File: src/rtl/cpu_types_pkg.sv
// rtl/cpu_types_pkg.sv - shared types for the pipeline hazard sequencer
package cpu_types_pkg;

    typedef enum logic [1:0] {HZ_RUN, HZ_MEMWAIT, HZ_HALT} hzd_state_t;

    typedef logic [4:0] regbits_t;

    localparam regbits_t REG_ZERO = 5'd0;

    // A load in EX feeds an operand read in ID; $zero never creates a dependency.
    function automatic logic load_use_hit(
        input logic     ex_load,
        input regbits_t ex_rt,
        input regbits_t id_rs,
        input regbits_t id_rt,
        input logic     id_uses_rt
    );
        return ex_load && (ex_rt != REG_ZERO) &&
               ((ex_rt == id_rs) || (id_uses_rt && (ex_rt == id_rt)));
    endfunction

endpackage

File: src/rtl/sat_counter.sv
// rtl/sat_counter.sv - up counter with synchronous clear that sticks at all-ones
module sat_counter #(
    parameter int CNT_W = 32
) (
    input  logic             clk,
    input  logic             clr,
    input  logic             inc,
    output logic [CNT_W-1:0] q
);

    localparam logic [CNT_W-1:0] ONE = 1;

    always_ff @(posedge clk) begin
        if (clr) begin
            q <= '0;
        end else if (inc && (q != '1)) begin
            q <= q + ONE;
        end
    end

endmodule

File: src/rtl/hazard_sequencer.sv
// rtl/hazard_sequencer.sv - enable/flush sequencing for the 5-stage pipeline latches
module hazard_sequencer
    import cpu_types_pkg::*;
#(
    parameter int CNT_W = 32
) (
    input  logic             CLK,
    input  logic             RST,
    input  logic             ihit,
    input  logic             dhit,
    input  logic             mem_req,
    input  logic             ex_load,
    input  regbits_t         ex_rt,
    input  regbits_t         id_rs,
    input  regbits_t         id_rt,
    input  logic             id_uses_rt,
    input  logic             ex_brtaken,
    input  logic             mem_halt,
    output logic             pc_en,
    output logic             ifid_en,
    output logic             ifid_flush,
    output logic             idex_en,
    output logic             idex_flush,
    output logic             exmem_en,
    output logic             memwb_en,
    output logic             halted,
    output logic [CNT_W-1:0] stall_cnt
);

    hzd_state_t state, state_nxt;
    logic       evaluate;
    logic       load_use;

    assign load_use = load_use_hit(ex_load, ex_rt, id_rs, id_rt, id_uses_rt);

    always_comb begin
        pc_en      = 1'b0;
        ifid_en    = 1'b0;
        ifid_flush = 1'b0;
        idex_en    = 1'b0;
        idex_flush = 1'b0;
        exmem_en   = 1'b0;
        memwb_en   = 1'b0;
        halted     = 1'b0;
        state_nxt  = state;
        // A completed data access in MEMWAIT resolves the normal rules in the same cycle.
        evaluate   = ((state == HZ_RUN) && !(mem_req && !dhit)) ||
                     ((state == HZ_MEMWAIT) && dhit);

        if (evaluate) begin
            state_nxt = HZ_RUN;
            if (mem_halt) begin
                state_nxt = HZ_HALT;
            end else if (ex_brtaken) begin
                pc_en      = 1'b1;
                ifid_flush = 1'b1;
                idex_flush = 1'b1;
                exmem_en   = 1'b1;
                memwb_en   = 1'b1;
            end else if (load_use) begin
                idex_flush = 1'b1;
                exmem_en   = 1'b1;
                memwb_en   = 1'b1;
            end else if (!ihit) begin
                ifid_flush = 1'b1;
                idex_en    = 1'b1;
                exmem_en   = 1'b1;
                memwb_en   = 1'b1;
            end else begin
                pc_en    = 1'b1;
                ifid_en  = 1'b1;
                idex_en  = 1'b1;
                exmem_en = 1'b1;
                memwb_en = 1'b1;
            end
        end else begin
            case (state)
                HZ_RUN:     state_nxt = HZ_MEMWAIT;
                HZ_MEMWAIT: state_nxt = HZ_MEMWAIT;
                HZ_HALT: begin
                    state_nxt = HZ_HALT;
                    halted    = 1'b1;
                end
                default:    state_nxt = HZ_RUN;
            endcase
        end

        if (RST) begin
            pc_en      = 1'b0;
            ifid_en    = 1'b0;
            ifid_flush = 1'b1;
            idex_en    = 1'b0;
            idex_flush = 1'b1;
            exmem_en   = 1'b0;
            memwb_en   = 1'b0;
            halted     = 1'b0;
            state_nxt  = HZ_RUN;
        end
    end

    always_ff @(posedge CLK) begin
        state <= state_nxt;
    end

    sat_counter #(.CNT_W(CNT_W)) u_stall_cnt (
        .clk (CLK),
        .clr (RST),
        .inc (!RST && (state != HZ_HALT) && !pc_en),
        .q   (stall_cnt)
    );

endmodule

File: config.mk
export PLATFORM = asap7
export DESIGN_NAME = hazard_sequencer
export DESIGN_NICKNAME = d
export VERILOG_FILES = /design/src/rtl/cpu_types_pkg.sv /design/src/rtl/sat_counter.sv /design/src/rtl/hazard_sequencer.sv
export SDC_FILE = /design/constraint.sdc
export NUM_CORES = 1
export LEC_CHECK = 0
export CELL_PAD_IN_SITES_DETAIL_PLACEMENT = 0
export CELL_PAD_IN_SITES_GLOBAL_PLACEMENT = 1
export CORE_MARGIN = 0.5
export CORE_UTILIZATION = 51
export CORNER = TC
export CTS_CLUSTER_DIAMETER = 20
export DETAILED_ROUTE_END_ITERATION = 8
export DONT_BUFFER_PORTS = 1
export GPL_TIMING_DRIVEN = 0
export HOLD_SLACK_MARGIN = 3.0
export PLACE_DENSITY_LB_ADDON = 0.1
export SYNTH_ARGS = -nofsm -noshare
export SYNTH_HDL_FRONTEND = slang
export SYNTH_SLANG_ARGS = --single-unit
File: constraint.sdc
# times in ps, capacitances in fF
create_clock -name CLK -period 1200 [get_ports CLK]
set_clock_uncertainty 15 [all_clocks]
set_input_delay 120 -clock CLK [delete_from_list [all_inputs] [get_ports CLK]]
set_output_delay 120 -clock CLK [all_outputs]
set_load 10 [all_outputs]
==> results of run 1 <==
==> worst reg2reg max path, delay by kind of cell (launching register included) <==
| family | cells | stage delay (ps) |
|---|---|---|
| buf+inv | 2 | 54 |
| flops | 1 | 73 |
| compound gates | 1 | 38 |
| simple gates | 6 | 249 |
==> worst min-delay path by stage <==
stage	slack (ps)	cells after the start	to
floorplan	39	1	u_stall_cnt.q[18]$_SDFFE_PP0P_
global placement	42	1	u_stall_cnt.q[18]$_SDFFE_PP0P_
detailed placement	42	1	u_stall_cnt.q[9]$_SDFFE_PP0P_
CTS	40	1	u_stall_cnt.q[18]$_SDFFE_PP0P_
global route	42	1	u_stall_cnt.q[9]$_SDFFE_PP0P_
finish	40	1	u_stall_cnt.q[18]$_SDFFE_PP0P_
==> power breakdown <==
group	switching (mW)	internal, mW
registers	0.000454	0.0337
clock network	0.0121	0.0175
logic	0.00703	0.00444
==> kinds of logic (layout without fill, tap and decap cells) <==
| group | Yosys count | after routing | synth area share [%] |
|---|---|---|---|
| simple gates | 90 | 90 | 29.0 |
| compound gates | 59 | 59 | 22.4 |
| buf+inv | 53 | 61 | 9.99 |
| xor+xnor | 11 | 11 | 5.84 |
| flops | 34 | 34 | 32.8 |
==> routing by layer <==
layer / vias up / wire [um]
M6: 0 / 0
M7: - / 0
M3: 151 / 269
M4: 39 / 57
M1: 867 / -
M5: 0 / 23
M2: 1187 / 240
==> Yosys cell counts (all sizes together) <==
library cell / instances / area share (%)
OA211: 4 / 1.5
BUF: 10 / 3.8
OR4: 10 / 3.4
INV: 43 / 6.2
AND5: 5 / 1.9
AND4: 4 / 1.4
OR5: 4 / 1.5
XNOR2: 11 / 5.8
OR2: 6 / 1.7
OA21: 8 / 2.7
AND3: 17 / 5.1
OR3: 17 / 4.9
AOI21: 6 / 2.3
NAND2: 7 / 2.0
AO32: 1 / 0.39
NOR2: 11 / 3.2
OAI21: 7 / 2.7
OA31: 1 / 0.72
AOI211: 4 / 2.3
NOR3: 3 / 2.0
AO21: 24 / 7.0
DFFHQN: 34 / 33
OAI22: 1 / 0.48
AO31: 2 / 1.5
AOI221: 1 / 0.68
AND2: 6 / 1.7
==> state kept, by name (all words and copies together) (netlist names) <==
signal / cells
state: 2
u_stall_cnt.q: 32
==> stage by stage <==
stage	instances	utilization, %
floorplan	247	-
global placement	303	55.3
detailed placement	303	55.3
CTS	311	57.3
global route	311	57.3
finish	311	57.3
==> layout by cell type (no fill, tap or decap), drive strengths merged, types with 2 or more instances in the layout <==
master  Yosys  routed
OA21        8       8
AND2        6       6
AOI211      4       4
AOI21       6       6
OR5         4       4
AO31        2       2
OAI21       7       7
AND3       17      17
OA211       4       4
AND4        4       4
NOR2       11      11
XNOR2      11      11
AO21       24      24
OR2         6       6
INV        43      43
AND5        5       5
OR3        17      17
OR4        10      10
NOR3        3       3
BUF        10      18
NAND2       7       7
DFFHQN     34      34
==> cell type report <==
class | count | area, um2
buffer | 10 | 1.14
clock buffer | 8 | 1.12
fill | 306 | 24.6
inverter | 43 | 1.88
multi-input combinational | 160 | 17.3
sequential | 34 | 9.91
tap | 56 | 1.63
==> flow_summary.toml, run 1 <==
[critical_path]
ff2ff_setup_slack_ps = 758
max_stage_delay_ps = 76
crit_cells = 5
cp.arrival_ps = 365
timing_worst_setup_path_type = "reg -> out"
endpoint_kind = "output pin"
slowest_stage = "AND3x1"
crit_end = "ifid_en"
crit_chain = "AO21x1 > AND4x1 > BUFx2 > AND3x1 > AND2x2"
r2r_end = "u_stall_cnt.q[6]$_SDFFE_PP0P_"
r2r_cells = 9
crit_family = "simple AND/OR/NAND/NOR gates"
worstPathRequired_ps = 1065
reg2reg_from = "u_stall_cnt.q[0]$_SDFFE_PP0P_"
crit_path_start_kind = "flop"
path_buf_inv = 1
critPathLaunch = "state[0]$_SDFF_PP0_"
cp_max_fo = 6

[die]
die_h_um = 8.70
core_region_area_um2 = 57.6
fp.dieArea_um2 = 75.6
rows = 28
die_w_um = 8.70
start_util_pct = 52.5
io_pins = 64

[sta]
timing.final.crit_share_pct = 41.7
slew_violations = 0
whs_ps = 40.3
min_period_ps = 500
worst_pin_slew_ps = 119
finalHoldViolCount = 0
fmax_mhz = 2000
rsz0062_at_grt = "false"
fin_ws_ps = 700
maxSlewHeadroom_pct = 62.9
tns_ps = 0
finalSetupViolations = 0

[synth]
postSynthNetCount = 271
synth_cell_types = 31
yosys_warnings = 1
synth_area_um2 = 30.2
ys_seq_elements = 34
seq_area_frac_synth_pct = 32.8
postSynthAreaPerCell_um2 = 0.122
synthCells = 247

[global_route]
grt_max_degree = 12
grt_overflow = 0
grt_pass1_vias = 2126
grt_use_m4_pct = 4.12
grtUsagem2_pct = 22.2
grt.m3_usage_pct = 18.3
busiest_layer = "M2"
grt.total_usage_pct = 9.76
grt_pass1_wl_um = 944

[run]
cap_viol_max_count = 0

[placed_design]
place_congestion = 0.539
dpl_worst_slack_ps = 701
place_area_um2 = 31.8
io_buffers = 0
hpwl_um = 437

[clock_tree]
cts.repair.resized = 0
cts_tree = "done"
clkSinkCount = 34
cts_hold_buf = 0
tritoncts.num_buffers = 5
path_clk_slew_ps = 36
htree_num_levels = 2
cts_setup_buffers = 0
clk_latency_ps = 54
clk_path_buf_depth = 2
cts.root.buffer_cell = "BUFx2"

[pwr]
ir_worst_vdd_mv = 0.648
power_density_nw_per_um2 = 2280
totalPowerFinal_uw = 75.2
leakage_nw = 27.9

[detailed_routing]
drt_pass1_iterations = 2
drt-initial-drc-count = 37
route.detailed.drc = 0
antenna_left = 0
wl_per_cell_um = 1.90
via_count = 2244
routed_via_density = 7.22
totalWireLength_um = 591

[finish]
n_antenna_cell = 0
finalInstanceArea_um2 = 33.0
nets = 278
area_delta_synth_final_pct = 9.12
drive_above_1_share_pct = 24.3

[worst_hold_path]
hp-class = "reg -> reg"
hp-start = "u_stall_cnt.q[18]$_SDFFE_PP0P_"

[status]
outcome = "completed"
Note: power is estimated with default switching activity, not from simulation.
==> inputs of run 2 (changes only) <==
- CORE_UTILIZATION: 51 -> 48
- clock period: 1200 -> 515 ps (I/O delays scaled with it)
==> run 2 against run 1 <==
Non-clock buffer count unchanged. Register-to-register slack worse by 690 ps. Flip-flop and latch count did not move. Core utilization is 4.6 points lower. Cell count rose by 0.64%. Combinational power is 130% higher. Clock power grew 41%. Die area rose by 5.5%. Critical endpoint is now u_stall_cnt.q[6]$_SDFFE_PP0P_. Largest power group unchanged.
==> flow_summary.toml, run 2 (same netlist as run 1, synthesis figures left out) <==
[detailed_routing]
drt_pass1_iterations = 3
totalWireLength_um = 607
drt-initial-drc-count = 32
routed_via_density = 7.07
via_count = 2212
wl_per_cell_um = 1.94
route.detailed.drc = 0
antenna_left = 0

[critical_path]
timing_worst_setup_path_type = "reg -> reg"
cp.arrival_ps = 468
crit_path_start_kind = "flop"
crit_chain = "OR4x1 > OR4x1 > OR5x1 > BUFx6f > NOR3x2 > AO21x2 > BUFx6f > OR3x1 > AND3x1"
worstPathRequired_ps = 538
r2r_cells = 9
cp_max_fo = 10
max_stage_delay_ps = 71
critPathLaunch = "u_stall_cnt.q[0]$_SDFFE_PP0P_"
path_buf_inv = 2
reg2reg_from = "u_stall_cnt.q[0]$_SDFFE_PP0P_"
crit_family = "simple AND/OR/NAND/NOR gates"
r2r_end = "u_stall_cnt.q[6]$_SDFFE_PP0P_"
slowest_stage = "DFFHQNx1"
ff2ff_setup_slack_ps = 70
endpoint_kind = "flop"

[clock_tree]
cts_setup_buffers = 0
cts_tree = "done"
clkSinkCount = 34
clk_latency_ps = 53
clk_path_buf_depth = 2
cts.root.buffer_cell = "BUFx2"
htree_num_levels = 2
cts_hold_buf = 0
path_clk_slew_ps = 33
tritoncts.num_buffers = 5
cts.repair.resized = 0

[sta]
finalHoldViolCount = 0
finalSetupViolations = 0
worst_pin_slew_ps = 119
fmax_mhz = 2250
min_period_ps = 445
slew_violations = 0
maxSlewHeadroom_pct = 62.7
whs_ps = 6.26
timing.final.crit_share_pct = 86.4
rsz0062_at_grt = "false"
tns_ps = 0

[finish]
nets = 278
top_regs = "u_stall_cnt.q: 32 flops, state: 2 flops"
finalInstanceArea_um2 = 32.5
mostFrequentLayoutCells = "INVx1 (43), DFFHQNx1 (34), AO21x1 (23)"
nFillCells = 357
final_common_cell = "INVx1"
n_antenna_cell = 0
drive_above_1_share_pct = 24.3
register_area_um2 = 9.91
largest_reg_flops = 32
area_delta_synth_final_pct = 7.53
utilization_pct = 52.6
largest-register = "u_stall_cnt.q"
multi_input_area_um2 = 17.3

[worst_hold_path]
hp-start = "dhit"
hp-class = "in -> reg"
hold_end = "state[1]$_SDFF_PP0_"
holdPathStages = 2

[die]
die_h_um = 8.93
die_w_um = 8.93
start_util_pct = 48.9
io_pins = 64
rows = 29
core_region_area_um2 = 61.7
fp.dieArea_um2 = 79.8

[global_route]
grt_pass1_vias = 2153
grt_pass1_wl_um = 959
grt.total_usage_pct = 9.75
grt_overflow = 0
grt_max_degree = 11

[pwr]
ir_worst_vdd_mv = 0.885
totalPowerFinal_uw = 148
power_density_nw_per_um2 = 4550
leakage_nw = 27.0

[placed_design]
place_area_um2 = 31.9
io_buffers = 0
place_congestion = 0.534
hpwl_um = 456

[run]
cap_viol_max_count = 0

[status]
outcome = "completed"
==> run 2: worst max path at each step <==
stage / cells after the start / to
global placement: 9 / u_stall_cnt.q[6]$_SDFFE_PP0P_
CTS: 9 / u_stall_cnt.q[6]$_SDFFE_PP0P_
detailed placement: 9 / u_stall_cnt.q[6]$_SDFFE_PP0P_
finish: 9 / u_stall_cnt.q[6]$_SDFFE_PP0P_
floorplan: 10 / u_stall_cnt.q[1]$_SDFFE_PP0P_
global route: 9 / u_stall_cnt.q[6]$_SDFFE_PP0P_
==> run 2: layer usage <==
layer	wire, um	part of all wire, %	GRT usage (%)	vias to the layer above
M5	24	4.0	2.85	0
M4	53	8.7	4.21	34
M7	0	0	0	-
M1	-	-	-	867
M2	254	42	22.2	1191
M3	276	45	18.5	120
M6	0	0	0	0
==> run 2: area by class of cell <==
class	count	share of cell area, %
Buffer	10	3.50
Clock buffer	7	1.57
Clock inverter	1	0.224
Inverter	43	5.79
Multi-Input combinational cell	160	53.2
Sequential cell	34	30.5
Tap cell	58	5.21
==> run 2: through the flow <==
stage / setup WS (ps) / cells
floorplan: 105 / 247
detailed placement: 77.8 / 305
global placement: 77.6 / 305
finish: 70.2 / 313
global route: 54.7 / 313
CTS: 73.4 / 313
==> run 2: power by group <==
group	switching, mW	internal [mW]
clock network	0.0271	0.0145
logic	0.0165	0.0103
registers	0.00105	0.0785
total	0.0446	0.103
==> inputs of run 3 (changes only) <==
- CORE_ASPECT_RATIO: default -> 1.25
==> run 3 against run 2 <==
Routed wire length decreased by 3.8%. Cell count increased by 2.9%. Highest routed layer unchanged. Worst setup slack improved by 4.3 ps.
==> flow_summary.toml, run 3 (same netlist as run 1, synthesis figures left out) <==
[status]
outcome = "completed"

[global_route]
grt.total_usage_pct = 9.22
grt_pass1_vias = 2118
grt_use_m4_pct = 3.43
grtUsagem2_pct = 20.2
busiest_layer = "M2"
grt_overflow = 0
grt.m3_usage_pct = 18.1
grt_pass1_wl_um = 936
grt_max_degree = 11

[detailed_routing]
drt_pass1_iterations = 3
wl_per_cell_um = 1.81
route.detailed.drc = 0
totalWireLength_um = 584
via_count = 2206
antenna_left = 0
drt-initial-drc-count = 17
wl_m2_um = 229
wl_m4_um = 53
routed_via_density = 6.85
routed-wl-m3_um = 276

[finish]
utilization_pct = 54.5
largest-register = "u_stall_cnt.q"
final_common_cell = "INVx1"
largest_reg_flops = 32
finalInstanceArea_um2 = 33.1
multi_input_area_um2 = 17.3
top_regs = "u_stall_cnt.q: 32 flops, state: 2 flops"
drive_above_1_share_pct = 25.2
nFillCells = 358
mostFrequentLayoutCells = "INVx1 (43), DFFHQNx1 (34), AO21x1 (23)"
register_area_um2 = 9.91
area_delta_synth_final_pct = 9.41
nets = 281
n_antenna_cell = 0

[die]
rows = 32
io_pins = 64
fp.dieArea_um2 = 79.9
core_region_area_um2 = 60.7
die_h_um = 9.87
start_util_pct = 49.8
die_w_um = 8.10

[worst_hold_path]
hp-class = "in -> reg"

[run]
cap_viol_max_count = 0

[placed_design]
place_congestion = 0.556
hpwl_um = 445
place_area_um2 = 32.1
io_buffers = 0

[critical_path]
cp_max_fo = 10
timing_worst_setup_path_type = "reg -> reg"
crit_path_start_kind = "flop"
cp.arrival_ps = 466
worstPathRequired_ps = 541
endpoint_kind = "flop"

[pwr]
leakage_nw = 27.5
ir_worst_vdd_mv = 1.03
power_density_nw_per_um2 = 4740
totalPowerFinal_uw = 157

[clock_tree]
path_clk_slew_ps = 33
tritoncts.num_buffers = 5
cts.repair.resized = 0
clkSinkCount = 34
cts.root.buffer_cell = "BUFx2"
clk_latency_ps = 52
clk_path_buf_depth = 2
htree_num_levels = 2
cts_tree = "done"

[sta]
worst_pin_slew_ps = 117
min_period_ps = 440
tns_ps = 0
timing.final.crit_share_pct = 85.5
finalHoldViolCount = 0
fmax_mhz = 2270
finalSetupViolations = 0
rsz0062_at_grt = "false"
slew_violations = 0
maxSlewHeadroom_pct = 63.4
run 3: final timing paths:
path,startpoint,end,slack (ps),cells past startpoint
worst max-delay path,u_stall_cnt.q[0]$_SDFFE_PP0P_,u_stall_cnt.q[6]$_SDFFE_PP0P_,75,9
worst min-delay path,mem_halt,state[1]$_SDFF_PP0_,16,3
worst max register to register,u_stall_cnt.q[0]$_SDFFE_PP0P_,u_stall_cnt.q[6]$_SDFFE_PP0P_,75,9
worst min register to register,u_stall_cnt.q[9]$_SDFFE_PP0P_,u_stall_cnt.q[9]$_SDFFE_PP0P_,41,1
run 3: power by group:
group / switching [mW] / internal (mW) / leakage [nW]
Combinational: 0.0164 / 0.0106 / 19.2
Sequential: 0.000997 / 0.0785 / 7.46
Clock: 0.0266 / 0.0234 / 0.853
Total: 0.0440 / 0.113 / 27.5
run 3: repair_timing:
item,in CTS,in global routing
setup buffers,0,0
endpoints found under the hold margin,1,2
hold buffers,1,2
run 3: final cells by class:
class / count / area share [%]
Multi-Input combinational cell: 160 / 52.3
Buffer: 10 / 3.44
Sequential cell: 34 / 30.0
Inverter: 43 / 5.69
Clock buffer: 8 / 2.29
Tap cell: 64 / 5.65
Timing Repair Buffer: 3 / 0.662
run 3: critical path, stage by stage (launching register included):
cell	delay (ps)
DFFHQNx1	71
OR4x1	58
OR4x1	61
OR5x1	57
BUFx6f	25
NOR3x2	22
AO21x2	37
BUFx6f	28
OR3x1	21
AND3x1	25
run 3: metal layers:
layer / up-vias / share of wire [%]
M1: 873 / -
M2: 1168 / 39
M3: 134 / 47
M4: 31 / 9.1
M5: 0 / 4.1
M6: 0 / 0
M7: - / 0
run 3: metrics by stage:
step | worst slack [ps] | instances | hold slack, ps
2_1_floorplan | 105 | 247 | 38.9
3_3_place_gp | 78.1 | 311 | 41.2
3_5_place_dp | 78.9 | 311 | 41.8
4_1_cts | 76.4 | 320 | 3.56
5_1_grt | 64.1 | 322 | 12.8
6_report | 74.5 | 322 | 16.1
